===== config.mk =====
export PLATFORM = asap7
export DESIGN_NAME = vga_scroll_scheduler
export DESIGN_NICKNAME = d
export VERILOG_FILES = /design/src/rtl/guitar_vga_pkg.sv /design/src/rtl/rr_arbiter_16.sv /design/src/rtl/vga_scroll_scheduler.sv
export SDC_FILE = /design/constraint.sdc
export NUM_CORES = 1
export LEC_CHECK = 0
export BUFFER_PORTS_ARGS = -buffer_cell BUFx4_ASAP7_75t_R
export CELL_PAD_IN_SITES_DETAIL_PLACEMENT = 1
export CELL_PAD_IN_SITES_GLOBAL_PLACEMENT = 1
export CORE_ASPECT_RATIO = 1.25
export CORE_MARGIN = 1
export CORE_UTILIZATION = 35
export CORNER = WC
export DETAILED_ROUTE_END_ITERATION = 8
export PLACE_DENSITY = 0.61
export SLEW_MARGIN = 20
export SYNTH_ARGS = -nofsm -noshare
export SYNTH_HDL_FRONTEND = slang
export SYNTH_SLANG_ARGS = --single-unit
export TNS_END_PERCENT = 1

===== constraint.sdc =====
# times in ps, capacitances in fF
create_clock -name clk -period 850 [get_ports clk]
set_input_delay 170 -clock clk [delete_from_list [all_inputs] [get_ports clk]]
set_output_delay 170 -clock clk [all_outputs]
set_load 1 [all_outputs]

===== src/rtl/guitar_vga_pkg.sv =====
// Shared constants and FSM state type for the note-display scroll scheduler.
package guitar_vga_pkg;

  localparam int H_LINES_DEF = 480;
  localparam int OFFSET_W    = 10;
  localparam int LANE_W      = 4;

  typedef enum logic [1:0] {
    IDLE,
    ARB,
    OFFER
  } state_e;

endpackage : guitar_vga_pkg


===== src/rtl/rr_arbiter_16.sv =====
// Combinational round-robin pick over 16 lanes. The search starts at last+1
// and wraps from 15 to 0, so the previous winner has the lowest priority.
module rr_arbiter_16
  import guitar_vga_pkg::*;
(
  input  logic [15:0]       req,
  input  logic [LANE_W-1:0] last,
  output logic [LANE_W-1:0] grant_idx,
  output logic              any
);

  logic [LANE_W-1:0] idx;

  // NOTE: every output and temporary gets a default before the loop, so no
  // path leaves a value unassigned and no latch is inferred.
  always_comb begin
    grant_idx = '0;
    any       = 1'b0;
    idx       = '0;
    for (int i = 1; i <= 16; i++) begin
      // The 4-bit add wraps naturally; i=16 lands back on last itself.
      idx = last + LANE_W'(i);
      if (!any && req[idx]) begin
        grant_idx = idx;
        any       = 1'b1;
      end
    end
  end

endmodule : rr_arbiter_16


===== src/rtl/vga_scroll_scheduler.sv =====
// Scroll offset advance, switch capture and one-spawn-per-frame round-robin
// scheduler. Optional `SCROLL_PAUSE_EN adds a pause input that masks frame_tick.
module vga_scroll_scheduler
  import guitar_vga_pkg::*;
#(
  parameter int H_LINES = H_LINES_DEF,
  parameter int STEP    = 2,
  parameter int LANES   = 16
) (
  input  logic                clk,
  input  logic                reset,
  input  logic                frame_tick,
`ifdef SCROLL_PAUSE_EN
  input  logic                pause,
`endif
  input  logic [LANES-1:0]    switches,
  input  logic                spawn_ready,
  output logic [OFFSET_W-1:0] offset_out,
  output logic                spawn_valid,
  output logic [LANE_W-1:0]   spawn_lane,
  output logic [OFFSET_W-1:0] spawn_offset,
  output logic [LANES-1:0]    pending_out
);

  logic                tick;
  logic [LANES-1:0]    sync1_q, sync2_q, edge_q, pending_q, pending_d, rise, clr_mask;
  logic [OFFSET_W-1:0] offset_q, offset_d, spawn_offset_q, spawn_offset_d;
  logic [OFFSET_W:0]   sum;
  logic [LANE_W-1:0]   spawn_lane_q, spawn_lane_d, last_grant_q, last_grant_d, grant_idx;
  logic                grant_any, accept;
  state_e              state_q, state_d;

`ifdef SCROLL_PAUSE_EN
  assign tick = frame_tick & ~pause;
`else
  assign tick = frame_tick;
`endif

  rr_arbiter_16 u_arb (
    .req       (pending_q),
    .last      (last_grant_q),
    .grant_idx (grant_idx),
    .any       (grant_any)
  );

  assign rise        = sync2_q & ~edge_q;
  assign spawn_valid = (state_q == OFFER);
  assign accept      = spawn_valid & spawn_ready;

  // Offset advances on every tick regardless of scheduler state.
  always_comb begin
    sum      = {1'b0, offset_q} + (OFFSET_W + 1)'(STEP);
    offset_d = offset_q;
    if (tick) begin
      if (sum >= (OFFSET_W + 1)'(H_LINES)) offset_d = sum[OFFSET_W-1:0] - OFFSET_W'(H_LINES);
      else                                 offset_d = sum[OFFSET_W-1:0];
    end
  end

  // A new press on the lane being accepted wins over the clear.
  always_comb begin
    clr_mask  = accept ? (LANES'(1) << spawn_lane_q) : '0;
    pending_d = (pending_q & ~clr_mask) | rise;
  end

  always_comb begin
    state_d        = state_q;
    spawn_lane_d   = spawn_lane_q;
    spawn_offset_d = spawn_offset_q;
    last_grant_d   = last_grant_q;
    case (state_q)
      IDLE: if (tick && |pending_q) state_d = ARB;
      ARB: begin
        // offset_q already holds the value advanced by the triggering tick.
        spawn_lane_d   = grant_idx;
        spawn_offset_d = offset_q;
        state_d        = grant_any ? OFFER : IDLE;
      end
      OFFER: begin
        if (spawn_ready) begin
          last_grant_d = spawn_lane_q;
          state_d      = IDLE;
        end
      end
      default: state_d = IDLE;
    endcase
  end

  // NOTE: sequential state uses non-blocking assignments so every flop samples
  // the pre-edge values, independent of statement order.
  always_ff @(posedge clk or negedge reset) begin
    if (!reset) begin
      sync1_q        <= '0;
      sync2_q        <= '0;
      edge_q         <= '0;
      pending_q      <= '0;
      offset_q       <= '0;
      spawn_lane_q   <= '0;
      spawn_offset_q <= '0;
      last_grant_q   <= '1;
      state_q        <= IDLE;
    end else begin
      sync1_q        <= switches;
      sync2_q        <= sync1_q;
      edge_q         <= sync2_q;
      pending_q      <= pending_d;
      offset_q       <= offset_d;
      spawn_lane_q   <= spawn_lane_d;
      spawn_offset_q <= spawn_offset_d;
      last_grant_q   <= last_grant_d;
      state_q        <= state_d;
    end
  end

  assign offset_out   = offset_q;
  assign spawn_lane   = spawn_lane_q;
  assign spawn_offset = spawn_offset_q;
  assign pending_out  = pending_q;

endmodule : vga_scroll_scheduler


==> results_dict.tcl, run 1 <==
set metrics [dict create \
    outcome "finished clean" \
    ant_nets 0 \
    path_cells "BUFx5 -> OR3x1 -> XNOR2x2 -> OR2x2 -> OA33x2 -> AO221x1 -> OR3x1 -> BUFx2 -> OR3x1 -> NAND3x1 -> AO32x1 -> OA31x2" \
    synthArstFlopShare 1.00 \
    grt_pass1_wl_mm 3.32 \
    min_path_type "reg -> reg" \
    regArea_um2 34.9 \
    fin_skew_ps 7.39 \
    holdPathStages 1 \
    clk_pin_slew_ps 44 \
    ys_warn_count 1 \
    critPathSlowestCell "DFFASRHQNx1" \
    syn-instance-count 630 \
    gp_congestion 0.596 \
    ys.flop_type "DFFASRHQNx1" \
    die_y_um 19.6 \
    syn_avg_cell_area_um2 0.137 \
    via_per_inst 6.98 \
    crit_required_ps 925 \
    crit_type "reg -> reg" \
    min_to "sync2_q[12]" \
    routed_wl_mm 2.17 \
    r2r-start "last_grant_q[0]" \
    crit_fanout 26 \
    min_from "sync1_q[12]" \
    fin_tns_setup_ps 0 \
    tightestPinTransition_ps 202 \
    start_util 0.357 \
    grt_max_degree 52 \
    fillers 1516 \
    max_freq_ghz 1.22 \
    ctsResizeCount 0 \
    synth-seq-cells 92 \
    n_antenna_cell 0 \
    rsz0062_at_grt "false" \
    layout-drive-gt1-share 0.318 \
    globalRouteOverflowTotal 0 \
    drt_iter0_markers 141 \
    multi_input_area_um2 44.3 \
    chipWidth_um 16.1 \
    power_leakage_nw 943 \
    clock-sinks 92 \
    drc 0 \
    vdd_drop_max_mv 1.66 \
    area_growth_pct 16.8 \
    nets 799 \
    mostFrequentLayoutCells "INVx1, DFFASRHQNx1, TIEHIx1" \
    hold_violations 0 \
    vias 6364 \
    r2r_cells 12 \
    cts_htree_levels 3 \
    numPortBuffers 58 \
    row_count 64 \
    cap_violations 0 \
    design_area_um2 101 \
    drv_slew 0 \
    ff2ff_setup_slack_ps 29 \
    post_drt_wl_per_cell_um 2.38 \
    dieArea_um2 314 \
    post_cts.repair.setup_buffers 0 \
    fin_crit_sh 0.965 \
    cts-buffers-inserted 9 \
    clk_latency_ps 98 \
    crit_family "simple AND/OR/NAND/NOR gates" \
    worst-path-stages 12 \
    yosysUniqueCellTypes 43 \
    path_buf_inv 2 \
    final-setup-viol-count 0 \
    slowest_delay_ps 132 \
    cts.path.max_buffers 2 \
    total_power_mw 0.674 \
    path_common_cell "OR3x1" \
    cp-start-kind "flop" \
    crit_start "last_grant_q[0]" \
    place_area_um2 99.1 \
    grt_usage 0.0837 \
    finalCriticalPeriod_ps 821 \
    seq_area_frac_synth 0.404 \
    core-area_um2 242 \
    io_pins 61 \
    max_slew_margin 0.367 \
    cp.arrival_ps 895 \
    r2r_end "spawn_lane[1]" \
    dr.pass1.iters 4 \
    hpwl_mm 1.75 \
    netlist_area_um2 86.4 \
    power.density_nw_per_um2 6680 \
    postCtsHoldBufs 0 \
    root_buffer "BUFx4" \
    grt_pass1_vias 6206 \
    cp-end-kind "flop" \
    tritoncts "built" \
]
worst reg2reg max path, stage delays in order (launching register included):
cell and delay [ps]:
DFFASRHQNx1 132, BUFx5 78, OR3x1 61, XNOR2x2 61, OR2x2 45, OA33x2 64, AO221x1 54, OR3x1 77
BUFx2 55, OR3x1 56, NAND3x1 29, AO32x1 48, OA31x2 41
through the flow:
| stage | hold WS [ps] | utilization | setup slack [ps] | std cells |
|---|---|---|---|---|
| 6_report | 58.2 | 0.418 | 29.3 | 912 |
| 5_1_grt | 59.4 | 0.418 | 14.5 | 912 |
| 4_1_cts | 59.8 | 0.418 | 39.4 | 912 |
| 3_5_place_dp | 68.0 | 0.410 | 41.3 | 896 |
| 3_3_place_gp | 67.3 | 0.410 | 49.8 | 896 |
| 2_1_floorplan | 67.2 | - | 75.3 | 722 |
routing by layer:
layer	wire length (um)	GRT usage
M3	1220	0.193
M4	97	0.0147
M2	778	0.167
M5	83	0.0279
M6	0	0
M7	0	0
synthesized netlist by cell type (all sizes together) (5+ instances only):
cell type   n  area [um^2]
BUF        35         3.02
AND3       22         1.92
OR3        46         4.02
AO211      10         2.33
XNOR2      18         2.90
NOR2       30         2.62
AO22        6        0.787
INV        94         4.16
NAND3       5        0.802
NAND2      28         2.45
AND2       23         2.07
AOI211      8         1.40
AOI21      20         2.33
OA211      40         4.67
OA21       28         2.86
AND4       16         1.63
AO21       38         3.32
OAI21       6        0.700
OR4        15         1.53
DFFASRHQN  92         34.9
OR2        21         1.84
sequential cells by signal, summed over array words and instances (netlist names):
signal        cells
last_grant_q      4
offset_out        9
edge_q           16
sync1_q          16
spawn_offset      9
sync2_q          16
spawn_lane        4
pending_out      16
state_q           2
worst max-delay path by stage:
stage	to	slack [ps]
finish	spawn_lane[1]	29
global route	spawn_lane[1]	15
CTS	spawn_lane[2]	39
detailed placement	spawn_lane[1]	41
global placement	spawn_lane[2]	50
floorplan	spawn_lane[2]	75
report_power, final:
group          total, mW  switching, mW  internal, mW
clock network     0.0570         0.0349        0.0221
logic              0.476          0.250         0.225
registers          0.142         0.0255         0.116
total              0.674          0.311         0.363
layout make-up:
class / instances / area share
inverter: 94 / 0.0412
clock inverter: 4 / 0.00592
tap: 128 / 0.0370
timing repair buffer: 81 / 0.0787
sequential: 92 / 0.346
multi-input combinational: 407 / 0.439
clock buffer: 12 / 0.0123
tie: 94 / 0.0407
kinds of logic (layout without fill, tap and decap cells):
logic type,Yosys count,in the layout,synth area share
AO/OA/AOI/OAI,172,172,0.242
XOR/XNOR,20,20,0.0373
adder cells (fa/ha/maj),1,1,0.00152
buffers and inverters,129,191,0.0830
flip-flops,92,92,0.404
other,2,94,0.00101
AND/OR/NAND/NOR,214,214,0.232
Note: power is estimated with default switching activity, not from simulation.
==> inputs of run 2 (changes only) <==
--- a/config.mk
+++ b/config.mk
@@ -13,6 +13,7 @@
 export CORE_UTILIZATION = 35
 export CORNER = WC
 export DETAILED_ROUTE_END_ITERATION = 8
+export MAX_ROUTING_LAYER = M5
 export PLACE_DENSITY = 0.61
 export SLEW_MARGIN = 20
 export SYNTH_ARGS = -nofsm -noshare
==> run 2 against run 1 <==
  * Global-route usage grew 2.4 points
  * Wire length shrank 1.4%
  * Highest routed layer unchanged
  * Clock-buffer cell count shrank 1
  * Non-clock buffer count is the same
  * Clock power grew 3%
  * Critical endpoint unchanged
==> results_dict.tcl, run 2 (synthesized netlist as in run 1, its figures left out) <==
set metrics [dict create \
    io_pins 61 \
    cts-buffers-inserted 9 \
    multi_input_area_um2 44.3 \
    crit_type "reg -> reg" \
    die_y_um 19.6 \
    finalCriticalPeriod_ps 823 \
    clk_pin_slew_ps 45 \
    cp.arrival_ps 894 \
    fin_util 0.418 \
    drt_iter0_markers 166 \
    max_slew_margin 0.361 \
    via_per_inst 6.94 \
    regArea_um2 34.9 \
    outcome "finished clean" \
    cp-end-kind "flop" \
    crit_required_ps 921 \
    post_cts.repair.setup_buffers 0 \
    min_path_type "reg -> reg" \
    dieArea_um2 314 \
    total_power_mw 0.675 \
    ctsResizeCount 0 \
    vias 6331 \
    vdd_drop_max_mv 1.64 \
    post_drt_wl_per_cell_um 2.35 \
    fin_tns_setup_ps 0 \
    hold_violations 0 \
    cap_violations 0 \
    grt_pass1_vias 6216 \
    m4WireLength_um 84 \
    area_growth_pct 16.9 \
    power_leakage_nw 945 \
    power.density_nw_per_um2 6690 \
    mostFrequentLayoutCells "INVx1, DFFASRHQNx1, TIEHIx1" \
    wl_m3_mm 1.19 \
    root_buffer "BUFx4" \
    fin_crit_sh 0.969 \
    nets 799 \
    dr.pass1.iters 3 \
    wl_m2_um 803 \
    max_freq_ghz 1.21 \
    cts.path.max_buffers 2 \
    rsz0062_at_grt "false" \
    numPortBuffers 58 \
    routed_wl_mm 2.14 \
    tritoncts "built" \
    crit_fanout 26 \
    grt_usage 0.108 \
    start_util 0.357 \
    fin_skew_ps 7.64 \
    cp-start-kind "flop" \
    fillers 1543 \
    row_count 64 \
    grt_max_degree 52 \
    core-area_um2 242 \
    routed.top_layer "M5" \
    drv_slew 0 \
    clock-sinks 92 \
    ant_nets 0 \
    grt_pass1_wl_mm 3.30 \
    hpwl_mm 1.74 \
    globalRouteOverflowTotal 0 \
    layout-drive-gt1-share 0.318 \
    clk_latency_ps 98 \
    chipWidth_um 16.1 \
    final-setup-viol-count 0 \
    drc 0 \
    n_antenna_cell 0 \
    gp_congestion 0.651 \
    tightestPinTransition_ps 205 \
    cts_htree_levels 3 \
    postCtsHoldBufs 0 \
]
run 2: cell count changes in the layout (fill, tap and decap cells not counted):
cell	before	now
BUFx2	17	16
CKINVDCx5p33	1	0
CKINVDCx6p67	0	1
INVx3	1	2
INVx4	2	0
INVx6	0	2
run 2: path summary, 6_finish.rpt:
path / start / end / slack (ps) / cells after the start
max: last_grant_q[0] / spawn_lane[1] / 27 / 12
min: sync1_q[2] / sync2_q[2] / 60 / 1
max reg2reg: last_grant_q[0] / spawn_lane[1] / 27 / 12
min reg2reg: sync1_q[2] / sync2_q[2] / 60 / 1
max in group asynchronous: reset / last_grant_q[3] / 565 / 2
min in group asynchronous: reset / sync1_q[14] / 99 / 1
run 2: per-stage QoR:
| step | hold slack (ps) | cell area (um^2) | setup WS [ps] | cells |
|---|---|---|---|---|
| final | 59.8 | 101 | 26.6 | 912 |
| after global routing | 61.8 | 101 | 15.4 | 912 |
| after CTS | 59.6 | 101 | 35.9 | 912 |
| after detailed placement | 68.2 | 99.1 | 41.8 | 896 |
| after global placement | 67.3 | 99.1 | 50.8 | 896 |
| after floorplan | 67.2 | 90.4 | 75.3 | 722 |
run 2: report_power, final:
group / internal, mW / switching, mW / total, mW
combinational: 0.225 / 0.250 / 0.475
sequential: 0.116 / 0.0253 / 0.141
clock: 0.0224 / 0.0364 / 0.0588
run 2: metal layers:
| layer | track usage | up-vias |
|---|---|---|
| M7 | - | - |
| M6 | - | 0 |
| M5 | 0.0225 | 0 |
| M4 | 0.0124 | 64 |
| M3 | 0.196 | 260 |
| M2 | 0.168 | 3626 |
| M1 | - | 2381 |
run 2: area by class of cell:
cell class | instances | area share
timing repair buffer | 81 | 0.0787
sequential | 92 | 0.345
tap | 128 | 0.0370
multi-input combinational | 407 | 0.438
clock buffer | 11 | 0.0115
clock inverter | 5 | 0.00751
inverter | 94 | 0.0411
tie | 94 | 0.0407
run 2: critical path, cell delays in order, from the launching register on:
cell and delay [ps]:
DFFASRHQNx1 132, BUFx5 77, OR3x1 55, XNOR2x2 60
OR2x2 42, OA33x2 64, AO221x1 56, OR3x1 76
BUFx2 53, OR3x1 55, NAND3x1 28, AO32x1 47
OA31x2 40
==> inputs of run 3 (changes only) <==
--- a/config.mk
+++ b/config.mk
@@ -18,5 +18,7 @@
 export SLEW_MARGIN = 20
 export SYNTH_ARGS = -nofsm -noshare
 export SYNTH_HDL_FRONTEND = slang
+export SYNTH_HIERARCHICAL = 1
+export SYNTH_MINIMUM_KEEP_SIZE = 0
 export SYNTH_SLANG_ARGS = --single-unit
 export TNS_END_PERCENT = 1
==> constraint.sdc (replaced) <==
# times in ps, capacitances in fF
create_clock -name clk -period 1040 [get_ports clk]
set_input_delay 208 -clock clk [delete_from_list [all_inputs] [get_ports clk]]
set_output_delay 208 -clock clk [all_outputs]
set_load 1 [all_outputs]
==> run 3 against run 2 <==
  * Fmax is 6.2% lower
  * Critical path type unchanged
  * Highest routed layer unchanged
  * Via count is 0.76% higher
  * Sequential cell count stayed put
  * Register-to-register slack better by 140 ps
  * Final cell count is 0.11% lower
  * Critical endpoint is now spawn_lane[2]
==> results_dict.tcl, run 3 <==
set metrics [dict create \
    outcome "finished clean" \
    row_count 65 \
    path_cells "INVx3 -> BUFx5 -> AND2x2 -> AO211x2 -> AND4x1 -> OR4x1 -> OR3x1 -> OR4x1 -> OR4x1 -> OA211x2 -> NAND3x2 -> AND3x1 -> AO21x1" \
    netlist_area_um2 87.7 \
    area_growth_pct 16.9 \
    fin_skew_ps 7.88 \
    chipWidth_um 16.2 \
    synth-seq-cells 92 \
    vias 6379 \
    dr.pass1.iters 4 \
    nets 796 \
    slowest_delay_ps 101 \
    ys_top_cells_by_count "INVx1, DFFASRHQNx1, NAND2x1" \
    path_buf_inv 2 \
    final_common_cell "INVx1" \
    holdPathStages 1 \
    wl_m2_um 786 \
    synthArstFlopShare 1.00 \
    synth_top_area_share 0.398 \
    min_to "sync2_q[13]" \
    grt_pass1_wl_mm 3.32 \
    crit_family "simple AND/OR/NAND/NOR gates" \
    min_path_type "reg -> reg" \
    tightestPinTransition_ps 198 \
    synth.largest_area_cell "DFFASRHQNx1" \
    critPathSlowestCell "OR4x1" \
    dieArea_um2 318 \
    drc 0 \
    numPortBuffers 58 \
    cp-start-kind "flop" \
    fin_tns_setup_ps 0 \
    ctsResizeCount 0 \
    post_drt_wl_per_cell_um 2.38 \
    finalCriticalPeriod_ps 878 \
    place_area_um2 99.5 \
    die_y_um 19.7 \
    cap_violations 0 \
    drt_iter0_markers 181 \
    layout-drive-gt1-share 0.303 \
    ys_warn_count 33 \
    io_pins 61 \
    rsz0062_at_grt "false" \
    n_antenna_cell 0 \
    gp_congestion 0.690 \
    crit_type "reg -> reg" \
    fillers 1521 \
    max_slew_margin 0.380 \
    wl_m3_mm 1.19 \
    fin_util 0.414 \
    hold_violations 0 \
    max_freq_ghz 1.14 \
    ys.flop_type "DFFASRHQNx1" \
    grt_max_degree 65 \
    cts-buffers-inserted 9 \
    clk_latency_ps 97 \
    synth.area.top_cells "DFFASRHQNx1, OA211x2, INVx1, NAND2x1, OA21x2" \
    ant_nets 0 \
    cp.arrival_ps 955 \
    min_from "sync1_q[13]" \
    r2r_end "spawn_lane[2]" \
    postCtsHoldBufs 0 \
    final_cells 911 \
    tritoncts "built" \
    cts_htree_levels 3 \
    m4WireLength_um 94 \
    hpwl_mm 1.74 \
    regArea_um2 34.9 \
    multi_input_area_um2 45.7 \
    grt_pass1_vias 6094 \
    globalRouteOverflowTotal 0 \
    r2r-start "last_grant_q[0]" \
    r2r_cells 13 \
    clk_pin_slew_ps 46 \
    design_area_um2 102 \
    mostFrequentLayoutCells "INVx1, DFFASRHQNx1, TIEHIx1" \
    drv_slew 0 \
    syn-instance-count 636 \
    crit_required_ps 1117 \
    post-synth-top-count-cell "INVx1" \
    post_cts.repair.setup_buffers 0 \
    seq_area_frac_synth 0.398 \
    start_util 0.354 \
    root_buffer "BUFx4" \
    final-setup-viol-count 0 \
    crit_fanout 40 \
    clock-sinks 92 \
    syn_avg_cell_area_um2 0.138 \
    cts.path.max_buffers 2 \
    fin_crit_sh 0.844 \
    cp-end-kind "flop" \
    dp_cells 893 \
    core-area_um2 247 \
    via_per_inst 7.00 \
    path_common_cell "OR4x1" \
    ff2ff_setup_slack_ps 162 \
    routed.top_layer "M5" \
    grt_usage 0.108 \
    routed_wl_mm 2.16 \
    yosysUniqueCellTypes 44 \
]
run 3: cell count changes in the layout (fill, tap and decap cells not counted), sizes merged, moves of 5 or more:
cell / previous run / this run
OR3: 46 / 39
INV: 98 / 104
BUF: 92 / 78
AND3: 22 / 17
OR2: 21 / 6
NAND2: 28 / 45
XNOR2: 18 / 24
NOR2: 30 / 14
NAND3: 5 / 10
AND5: 2 / 7
OA21: 28 / 36
AND2: 23 / 29
run 3: layout make-up:
| type | instances | share of cell area |
|---|---|---|
| Clock buffer | 11 | 0.0129 |
| Clock inverter | 5 | 0.00967 |
| Inverter | 101 | 0.0438 |
| Multi-Input combinational cell | 411 | 0.446 |
| Sequential cell | 92 | 0.340 |
| Tap cell | 130 | 0.0370 |
| Tie cell | 94 | 0.0401 |
| Timing Repair Buffer | 67 | 0.0700 |
run 3: per-layer routing:
| layer | vias up | GRT usage |
|---|---|---|
| M7 | - | - |
| M6 | 0 | - |
| M5 | 0 | 0.0257 |
| M4 | 68 | 0.0134 |
| M3 | 286 | 0.190 |
| M2 | 3628 | 0.171 |
| M1 | 2397 | - |
run 3: worst max-delay path by stage:
stage	startpoint	end	slack [ps]	depth (start not counted)
after CTS	last_grant_q[0]	spawn_lane[2]	169	13
after global routing	last_grant_q[0]	spawn_lane[2]	144	13
after global placement	last_grant_q[0]	spawn_lane[2]	181	13
after detailed placement	last_grant_q[0]	spawn_lane[2]	170	13
final	last_grant_q[0]	spawn_lane[2]	162	13
after floorplan	last_grant_q[2]	spawn_lane[2]	268	14
run 3: through the flow:
stage / hold WS, ps / setup WS, ps
final: 60.5 / 162
after detailed placement: 68.1 / 170
after global routing: 61.4 / 144
after global placement: 67.5 / 181
after CTS: 61.0 / 169
after floorplan: 67.2 / 268
run 3: kinds of logic after synthesis:
| kind of cell | count (synthesis) | share of synthesized area |
|---|---|---|
| and+or+nand+nor | 199 | 0.220 |
| AOI/OAI and AO/OA | 185 | 0.252 |
| xor gates and xnor gates | 26 | 0.0481 |
| DFF | 92 | 0.398 |
| buffers and inverters | 131 | 0.0793 |
| other | 2 | 0.000998 |
| adders and majority gates | 1 | 0.00150 |
Power of run 3 is not shown: default switching activity piles up to over one toggle a cycle in this logic, so the estimate is an artifact.
